### config.mk
export PLATFORM = ihp-sg13g2
export DESIGN_NAME = sign_compress_16
export DESIGN_NICKNAME = d
export VERILOG_FILES = /design/src/rtl/sign_compress_16.sv
export SDC_FILE = /design/constraint.sdc
export NUM_CORES = 1
export LEC_CHECK = 0
export BUFFER_PORTS_ARGS = -buffer_cell sg13g2_buf_2
export CAP_MARGIN = 20
export CORE_ASPECT_RATIO = 1.4
export CORE_UTILIZATION = 53
export DETAILED_ROUTE_END_ITERATION = 10
export PLACE_DENSITY_LB_ADDON = 0.1
export SETUP_SLACK_MARGIN = 0.02
export SLEW_MARGIN = 30
export SYNTH_ARGS = -nofsm -noshare
export SYNTH_HDL_FRONTEND = slang
export SYNTH_SLANG_ARGS = --single-unit
### constraint.sdc
create_clock -name clk -period 1.7 [get_ports clk]
set_input_delay 0.085 -clock clk [delete_from_list [all_inputs] [get_ports clk]]
set_output_delay 0.085 -clock clk [all_outputs]
set_load 0.02 [all_outputs]
### src/rtl/sign_compress_16.sv
// Iterative sign compression: scans a 16-bit word MSB-down to find its minimum
// signed width, then packs it into a target field, saturating on overflow.
//
// state | meaning
// IDLE  | waiting for start, outputs hold last result
// SCAN  | comparing r[idx] against the sign bit, one bit per cycle
// DONE  | result registered, done pulses; a new start is accepted here
module sign_compress_16 #(
    parameter int DATA_W = 16
) (
    input  logic              clk,
    input  logic              rst,
    input  logic              start,
    input  logic [DATA_W-1:0] in_data,
    input  logic [4:0]        tgt_width,
    output logic              busy,
    output logic              done,
    output logic [4:0]        min_width,
    output logic [DATA_W-1:0] out_data,
    output logic              ovf
);

    typedef enum logic [1:0] {
        IDLE = 2'd0,
        SCAN = 2'd1,
        DONE = 2'd2
    } state_t;

    state_t            state;
    logic [DATA_W-1:0] r;
    logic [4:0]        t;
    logic [3:0]        idx;

    logic [4:0]        t_eff;
    logic              differ;
    logic              last;
    logic [4:0]        w;
    logic              fits;
    logic [DATA_W-1:0] low_mask;
    logic [DATA_W-1:0] half;
    logic [DATA_W-1:0] packed_val;

    // Out-of-range target widths fall back to the full operand width.
    assign t_eff = (tgt_width == 5'd0 || tgt_width > 5'd16) ? 5'd16 : tgt_width;

    assign differ = (r[idx] != r[DATA_W-1]);
    assign last   = (idx == 4'd0);
    assign w      = differ ? ({1'b0, idx} + 5'd2) : 5'd1;
    assign fits   = (w <= t);

    // t is always 1..16 here, so both shift amounts stay within 0..15.
    assign low_mask = {DATA_W{1'b1}} >> (5'd16 - t);
    assign half     = {{(DATA_W-1){1'b0}}, 1'b1} << (t - 5'd1);

    always_comb begin
        packed_val = '0;
        if (fits) begin
            packed_val = r & low_mask;
        end else if (r[DATA_W-1]) begin
            packed_val = half;
        end else begin
            packed_val = half - {{(DATA_W-1){1'b0}}, 1'b1};
        end
    end

    always_ff @(posedge clk) begin
        if (rst) begin
            state     <= IDLE;
            r         <= '0;
            t         <= 5'd16;
            idx       <= 4'd0;
            busy      <= 1'b0;
            done      <= 1'b0;
            min_width <= 5'd0;
            out_data  <= '0;
            ovf       <= 1'b0;
        end else begin
            done <= 1'b0;
            case (state)
                IDLE, DONE: begin
                    if (start) begin
                        r     <= in_data;
                        t     <= t_eff;
                        idx   <= 4'd14;
                        busy  <= 1'b1;
                        state <= SCAN;
                    end else begin
                        state <= IDLE;
                    end
                end
                SCAN: begin
                    if (differ || last) begin
                        min_width <= w;
                        ovf       <= ~fits;
                        out_data  <= packed_val;
                        done      <= 1'b1;
                        busy      <= 1'b0;
                        state     <= DONE;
                    end else begin
                        idx <= idx - 4'd1;
                    end
                end
                default: begin
                    busy  <= 1'b0;
                    state <= IDLE;
                end
            endcase
        end
    end

endmodule

==> metrics.md, run 1 <==
| Metric | Value |
|---|---|
| Crit start category | register |
| Setup Viol. Count Final | 16 |
| Max-fanout violation count | 0 |
| Worst hold path class | in -> reg |
| DIE AREA | a little over 20000 sq um |
| Inst Count DP | between 500 and 600 |
| CP required | 1810 ps |
| Vias/cell | 5.92 |
| Post-Layout Cell Count | just under 600 |
| Clock Path Buffers | 2 |
| RSZ-0062 raised after global routing | yes |
| Worst-Skew Late Latency | 240 ps |
| Cell area after layout | between 7000 and 8000 sq um |
| First-pass GRT wire length | about 21 mm |
| Syn Std Cell Area | around 6200 sq um |
| Vias in the first global route | ~3400 |
| Pwr dens | about 390 nW/um^2 |
| Max Cap Viol | 0 |
| Tmin final | roughly 1800 ps |
| Leak pwr | 260 nW |
| Final nets | 615 |
| DR WL/cell | 22.8 um |
| Layout cell share with drive strength beyond 1 | about 17% |
| Top Ports | 48 |
| Post-Syn Area per Cell | between 10 and 15 sq um |
| CP max FO | 8 |
| DR iter-0 viols | 212 |
| Fill cell count | a little under 600 |
| Yosys warns | 1 |
| Fmax | between 0.5 and 0.6 GHz |
| Critical path type | reg -> reg |
| H-tree depth | 3 |
| DIE HEIGHT | roughly 160 um |
| Final WL | approximately 14 mm |
| Failing checks | negative setup slack |
| Final slew viol count | 0 |
| Total GRT Usage | a little under a tenth |
| Slew HR | between 80 and 90% |
| Endpoints failing hold | 0 |
| # DRC | 0 |
| Root Driver | buf_4 |
| N_taps | 0 |
| Area growth from synthesis to layout | 24.5% |
| CTS tree | built |
| Sequential element share of the synthesized area | between 40% and 50% |
| CTS sink count | slightly above 50 |
| Hpwl dp | between 10 and 15 mm |
| Register-to-Register Setup Slack | -80 ps |
| Final Power | ~3.0 mW |
| WHS | 16.2 ps |
| Setup TNS | -758 ps |
| Final setup margin | -80.5 ps |
| GPL Wtd Cong | roughly 0.49 |
| Cell count after synthesis | approximately 420 |
| Worst Tran Pin Value | 351 ps |
| Core ar. | about 11000 sq um |
| CTS buffer count | 9 |
| Row cnt | 33 |
| Via count | ~3500 |
| Diode count | 0 |
| Critical Path AT | roughly 1900 ps |
| Clk_skew | 8.34 ps |
| Main synth FF type | dfrbpq_1 |
| Drt first pass iters | 5 |
| Port Buf Inserts | 47 |
| Initial antenna violation count | 0 |
| Cell Area, Placed | roughly 7300 sq um |
| Worst vdd ir | 0.00401 V |
| Grt ovf | 0 |
| Synthesis-stage register bit count | 51 |
| Crit share post-route | 105% |
| Initial Utilization | between 50 and 60% |
| Clock-pin slew on the worst setup and hold paths | 50 ps |
| Die X | ~130 um |
| Worst setup EP type | register |
| ANT nets after route | 0 |
| Outcome | finished, violations left |
| Largest net degree at the start of global routing | 9 |
| Library cells used by synthesis | 32 |
==> Yosys cell counts, types with 7 or more instances <==
cell type,number,area [sq um]
dfrbpq_1,51,2500
nor2b_1,7,63.5
and2_1,8,72.6
inv_1,10,54.4
nor2_1,45,327
nand3b_1,7,88.9
nor3_1,10,90.7
a22oi_1,7,75.9
nor4_1,8,87.1
mux2_1,18,327
nand2_1,49,356
nor3_2,10,163
a21oi_1,58,526
buf_1,28,203
and3_1,9,114
o21ai_1,46,417
buf_2,7,63.5
==> layout make-up <==
cell class	instances	area (sq um)	area share, %
Multi-Input combinational cell	321	3260	42.3
Sequential cell	51	2500	32.4
Timing Repair Buffer	147	1370	17.7
Tie cell	51	370	4.80
Clock buffer	9	131	1.69
Inverter	10	54.4	0.706
Clock inverter	5	27.2	0.353
==> state kept, by name, summed over array words and instances (netlist names) <==
register and count:
t 5, idx 4, state 2, done 1, out_data 16, busy 1
min_width 5, r 16, ovf 1
==> routing by layer <==
metal / GRT usage [%] / share of wire [%] / wire length [um] / vias to the layer above
Metal4: 0.598 / 7.5 / 1020 / 0
Metal5: 0 / 0 / 0 / -
Metal2: 25.9 / 55 / 7450 / 1551
Metal1: - / - / - / 1806
Metal3: 12.3 / 38 / 5080 / 161
==> placed cells by master, fill, tap and decap left out, types with 10 or more instances in the layout <==
master    instances
o21ai_1          46
inv_1            15
mux2_1           16
nand2_1          49
nor3_2           10
nor3_1           10
nor2_1           44
buf_1            74
dfrbpq_1         49
tiehi            51
buf_2            60
buf_8            10
a21oi_1          57
==> critical path: stages (launching register included) <==
cell and delay (ps):
dfrbpq_2 230, mux2_1 170, mux4_1 240, buf_2 100
mux2_1 120, a221oi_1 120, o21ai_1 90, o21ai_1 150
buf_8 130, buf_8 70, mux2_1 160, a21oi_2 60
==> power breakdown <==
part | internal, mW | total (mW) | switching, mW
combinational | 0.330 | 0.708 | 0.379
sequential | 1.74 | 1.78 | 0.0441
clock | 0.204 | 0.481 | 0.277
total | 2.27 | 2.97 | 0.699
==> through the flow <==
stage,setup slack (ps),util [%]
CTS,-68.3,66.7
global placement,-114,64.7
finish,-80.5,68.1
floorplan,40.0,-
detailed placement,-161,64.7
global route,-199,68.1
==> logic make-up (layout without fill, tap and decap cells) <==
kind of cell,count (synthesis),count (layout),share of synthesized area (%)
AO/OA/AOI/OAI,121,121,18.7
XOR/XNOR,6,6,1.41
buffers and inverters,50,171,7.65
flip-flops,51,51,40.3
multiplexers,20,20,6.50
other,1,51,0.117
AND/OR/NAND/NOR,174,174,25.3
==> path summary, 6_finish.rpt <==
path                    from            to  depth (start not counted)
hold / removal    in_data[8]          r[8]                          3
hold reg to reg         busy          busy                          2
setup reg to reg      idx[3]  out_data[14]                         11
setup / recovery      idx[3]  out_data[14]                         11
==> timing repair <==
| item | 4_1_cts | 5_1_grt |
|---|---|---|
| resized for setup | 10 | 12 |
| pin swaps | 11 | 9 |
| hold buffers | 0 | 3 |
| cloned | 0 | 0 |
| setup buffers | 4 | 8 |
| hold endpoints to repair | 0 | 3 |
| setup endpoints to repair | 25 | 23 |
(Power assumes the default switching activity.)
==> inputs of run 2 (changes only) <==
Settings changed: CORE_ASPECT_RATIO 1.4 to 2.
==> run 2 against run 1 <==
The run still ends with negative setup slack unresolved. Combinational power shrank 3%. Largest power group unchanged. Maximum frequency is 0.16% higher. Core utilization is 1.2 points lower. First-iteration DRC count grew 32%.
==> metrics.md, run 2 (synthesized netlist as in run 1, its figures left out) <==
| Metric | Value |
|---|---|
| Crit share post-route | 105% |
| Metal4 WL | between 2 and 2.5 mm |
| Final WL | between 10 and 15 mm |
| Initial antenna violation count | 0 |
| CTS tree | built |
| # DRC | 0 |
| Slew HR | 84.8% |
| Row cnt | 40 |
| RR Endpoint | out_data[11] |
| Register-to-Register Setup Slack | -80 ps |
| Reg area | 2500 sq um |
| Root Driver | buf_8 |
| Hold Path Origin | in_data[9] |
| Critical path type | reg -> reg |
| Fill cell count | 621 |
| Final slew viol count | 0 |
| Final setup margin | -77.7 ps |
| Via count | 3506 |
| H-tree depth | 3 |
| Fmax | 0.563 GHz |
| Hpwl dp | 12.1 mm |
| Area growth from synthesis to layout | 24.0% |
| Clock power frac | roughly 22% |
| Layout cell share with drive strength beyond 1 | between 10% and 20% |
| Top Ports | between 40 and 50 |
| Port Buf Inserts | 47 |
| Slowest CP cell | mux4_1 |
| GPL Wtd Cong | between 0.6 and 0.7 |
| N_taps | 0 |
| Metal2 WL | 7.59 mm |
| Multi-input gate area | 3290 sq um |
| WP buf/inv | 3 |
| Pre-CTS WS | -168 ps |
| DIE HEIGHT | 188 um |
| Commonest non-fill, non-tap cell in the layout | buf_1 |
| CP max FO | 6 |
| Worst vdd ir | between 0.004 and 0.005 V |
| R2R depth | 11 |
| CTS sink count | 51 |
| Endpoints failing hold | 0 |
| Routed wl Metal3 | around 4.8 mm |
| Diode count | 0 |
| Cell internal pwr | ~2.5 mW |
| Vias in the first global route | 3517 |
| Drt first pass iters | 4 |
| Final Util | about two thirds |
| Core ar. | 11500 sq um |
| Worst setup EP type | register |
| Final nets | approximately 610 |
| Outcome | finished, violations left |
| Comb power frac | between 20 and 25% |
| First-pass GRT wire length | roughly 23 mm |
| Worst Tran Pin Value | between 300 and 400 ps |
| CP peak stage delay | about 230 ps |
| WHS Endpoint | r[9] |
| Vias/cell | between 5 and 6 |
| Most used cell, CP | o21ai_1 |
| Grt ovf | 0 |
| Pwr dens | about 420 nW/um^2 |
| Largest net degree at the start of global routing | 9 |
| DR WL/cell | about 25 um |
| Die X | between 100 and 150 um |
| Top Registers | out_data (16), r (16) |
| Max Cap Viol | 0 |
| Hold_buf cts | 0 |
| Total GRT Usage | 10.1% |
| Clk_skew | roughly 6 ps |
| DR iter-0 viols | ~280 |
| ANT nets after route | 0 |
| Switching power | approximately 0.74 mW |
| Worst hold path class | in -> reg |
| DIE AREA | 20900 sq um |
| Critical Path AT | roughly 1800 ps |
| Switching share of power | a little under a quarter |
| WHS Path Cells | 3 |
| Worst R2R Start | idx[3] |
| Worst-Skew Late Latency | around 180 ps |
| Initial Utilization | between 50% and 60% |
| Setup Viol. Count Final | 16 |
| Largest delay share family, worst path | multiplexers |
| Tmin final | ~1800 ps |
| Max-fanout violation count | 0 |
| Critical-path cell list | mux2_1, mux4_1, buf_4, mux2_2, o21ai_1, o21ai_1, o21ai_1, buf_2, buf_2, nor2_1, a221oi_1 |
| CP required | about 1700 ps |
| Leak pwr | roughly 270 nW |
| Failing checks | negative setup slack |
| RSZ-0062 raised after global routing | yes |
| Clock-pin slew on the worst setup and hold paths | around 30 ps |
| Flop pwr share | between 50% and 60% |
| Crit start category | register |
| Most frequent cells in the layout | buf_1 (73), buf_2 (59), a21oi_1 (58), tiehi (51) |
| Clock Path Buffers | 2 |
| CTS buffer count | 9 |
-- run 2: through the flow --
step	std cells	hold WS [ps]	TNS (ps)	area, sq um	power, mW
floorplan	473	191	0	6560	2.25
global placement	565	254	-1050	7260	2.44
detailed placement	565	264	-2120	7260	2.46
CTS	582	66.6	-511	7620	3.19
global route	587	65.8	-2590	7680	3.34
finish	587	78.0	-836	7680	3.19
-- run 2: power by group through the flow --
stage / Combinational (mW) / Clock (mW) / Sequential, mW
final: 0.690 / 0.708 / 1.79
after global routing: 0.759 / 0.781 / 1.80
after CTS: 0.673 / 0.726 / 1.79
after detailed placement: 0.650 / 0 / 1.81
after global placement: 0.640 / 0 / 1.80
after floorplan: 0.439 / 0 / 1.82
-- run 2: metal layers --
layer | up-vias | track usage [%] | part of all wire [%]
Metal1 | 1786 | - | -
Metal2 | 1533 | 27.8 | 52
Metal3 | 181 | 11.5 | 33
Metal4 | 6 | 3.42 | 15
Metal5 | - | 0 | 0.23
-- run 2: cell type report --
type,count,area share [%]
multi-input cells,321,42.9
clock inverters,5,0.355
flip-flops and latches,51,32.6
inverters,10,0.709
clock buffers,9,2.77
repair buffers,140,15.9
tie cells,51,4.82
-- run 2: tightest hold or removal path, cell delays in order --
cell	delay [ps]
buf_2	60
nand2_1	30
a21oi_1	50
-- run 2: worst max-delay path by stage --
stage | startpoint | end | depth (start not counted)
6_report | idx[3] | out_data[11] | 11
5_1_grt | idx[3] | out_data[11] | 11
4_1_cts | idx[3] | out_data[6] | 10
3_5_place_dp | idx[3] | out_data[3] | 10
3_3_place_gp | idx[3] | out_data[3] | 10
2_1_floorplan | idx[3] | out_data[1] | 11
-- run 2: repair_timing --
action / 4_1_cts / 5_1_grt
gates resized for setup: 16 / 6
setup buffers: 3 / 5
setup endpoints to repair: 23 / 20
gates cloned: 0 / 0
pin swaps: 3 / 5
==> inputs of run 3 (changes only) <==
Settings changed: REMOVE_ABC_BUFFERS set to 1.
==> run 3 against run 2 <==
The flow still finishes with violations (negative setup slack). Count of clock-buffer cells in the layout stayed put. Via count is 0.74% higher. Clock skew is 3.8 ps lower. Final cell count is 0.68% higher. Core utilization is 0.65 points higher. Maximum frequency is 0.26% lower. First-iteration DRC count is 38% higher. Clock power is 0.7% lower. Critical endpoint is now out_data[3].
==> metrics.md, run 3 (synthesized netlist as in run 1, its figures left out) <==
| Metric | Value |
|---|---|
| Top Ports | 48 |
| Die X | roughly 110 um |
| Critical path type | reg -> reg |
| Final Power | around 3.2 mW |
| Slowest CP cell | mux4_1 |
| Worst R2R Start | idx[3] |
| Final setup margin | -82.4 ps |
| Fill cell count | between 600 and 700 |
| Core ar. | 11500 sq um |
| Slew HR | 88.3% |
| Vias/cell | about 6.0 |
| RSZ-0062 raised after global routing | yes |
| First-pass GRT wire length | roughly 22 mm |
| Outcome | finished, violations left |
| Final WL | between 10 and 15 mm |
| Total GRT Usage | 9.50% |
| Hold Path Origin | in_data[8] |
| Largest net degree at the start of global routing | 9 |
| Register-to-Register Setup Slack | -80 ps |
| Row cnt | 40 |
| # DRC | 0 |
| Layout cell share with drive strength beyond 1 | 16.6% |
| Crit share post-route | 105% |
| CP max FO | 6 |
| Worst Tran Pin Value | 294 ps |
| Crit start category | register |
| Clock-pin slew on the worst setup and hold paths | 30 ps |
| Max Cap Viol | 0 |
| Clock Path Buffers | 2 |
| Top Registers | out_data (16), r (16) |
| Diode count | 0 |
| CTS sink count | 51 |
| Port Buf Inserts | 47 |
| Largest delay share family, worst path | multiplexers |
| Fmax | ~0.56 GHz |
| Initial Utilization | a little over half |
| Final nets | roughly 610 |
| Clk_skew | 2.16 ps |
| Critical-path cell list | mux2_1, mux4_1, buf_2, mux2_1, a221oi_1, o21ai_1, o21ai_1, buf_8, buf_1, and3_1, nor3_2 |
| Worst vdd ir | between 0.007 and 0.008 V |
| Max-fanout violation count | 0 |
| Critical Path AT | 1840 ps |
| Endpoints failing hold | 0 |
| CTS buffer count | 9 |
| DIE HEIGHT | around 190 um |
| Worst hold path class | in -> reg |
| CTS tree | built |
| Worst-Skew Late Latency | 180 ps |
| Final Util | roughly two thirds |
| Most frequent cells in the layout | buf_1 (84), a21oi_1 (54), buf_2 (53), tiehi (51) |
| Drt first pass iters | 5 |
| H-tree depth | 3 |
| Worst setup EP type | register |
| ANT nets after route | 0 |
| CP peak stage delay | 240 ps |
| DR WL/cell | about 23 um |
| Crit path launch | idx[3] |
| Area growth from synthesis to layout | 25.2% |
| Grt ovf | 0 |
| WP buf/inv | 3 |
| Via count | around 3500 |
| DIE AREA | around 21000 sq um |
| DR iter-0 viols | a little under 400 |
| Leak pwr | 267 nW |
| Commonest non-fill, non-tap cell in the layout | buf_1 |
| Pwr dens | 412 nW/um^2 |
| N_taps | 0 |
| Hpwl dp | around 11 mm |
| Initial antenna violation count | 0 |
| GPL Wtd Cong | around 0.57 |
| CP required | roughly 1800 ps |
| Post-Layout Cell Count | about 590 |
| Root Driver | buf_8 |
| Final slew viol count | 0 |
| Pre-CTS WS | -152 ps |
| Failing checks | negative setup slack |
| Inst Count DP | approximately 570 |
| Vias in the first global route | 3275 |
| Setup Viol. Count Final | 14 |
| Tmin final | 1780 ps |
==> run 3: changes by cell type in the layout (fill, tap and decap cells not counted), sizes merged <==
| cell | before | now |
|---|---|---|
| buf | 149 | 153 |
==> run 3: path summary, 6_finish.rpt <==
kind,end,cells past startpoint
max,out_data[3],11
min,r[8],3
max reg2reg,out_data[3],11
min reg2reg,out_data[15],2
==> run 3: power by group <==
part	switching, mW	total, mW	internal (mW)
Clock	0.305	0.703	0.398
Sequential	0.0429	1.79	1.75
Combinational	0.383	0.700	0.317
Total	0.731	3.19	2.46
==> run 3: final cells by class <==
| class | count | area [sq um] | share of cell area, % |
|---|---|---|---|
| repair buffers | 144 | 1270 | 16.4 |
| tie cells | 51 | 370 | 4.78 |
| flip-flops and latches | 51 | 2500 | 32.3 |
| clock buffers | 9 | 212 | 2.74 |
| multi-input cells | 321 | 3320 | 42.8 |
| clock inverters | 5 | 27.2 | 0.351 |
| inverters | 10 | 54.4 | 0.702 |
==> run 3: repair_timing <==
| item | CTS | global route |
|---|---|---|
| endpoints found under the setup margin | 18 | 23 |
| hold endpoints to repair | 0 | 0 |
| gates resized for setup | 7 | 13 |
| hold buffers | 0 | 0 |
| pin swaps | 12 | 4 |
| setup buffers | 3 | 5 |
==> run 3: stage by stage <==
stage	hold slack, ps	TNS [ps]	cell area [sq um]
6_report	75.8	-726	7750
5_1_grt	57.7	-2180	7750
4_1_cts	62.3	-511	7640
3_5_place_dp	258	-1750	7330
3_3_place_gp	257	-743	7330
2_1_floorplan	138	-9250	6140
==> run 3: worst register-to-register path, stage by stage (launching register included) <==
cell and delay [ps]:
dfrbpq_2 210, mux2_1 170, mux4_1 240, buf_2 100
mux2_1 130, a221oi_1 130, o21ai_1 90, o21ai_1 160
buf_8 130, buf_1 110, and3_1 150, nor3_2 40
==> run 3: layer usage <==
layer	global-route usage (%)	vias to the layer above	part of all wire [%]	wire length [um]
Metal2	29.5	1525	57	7840
Metal5	0	-	0.051	7
Metal4	0.559	4	11	1520
Metal3	10.3	203	32	4370
Metal1	-	1800	-	-
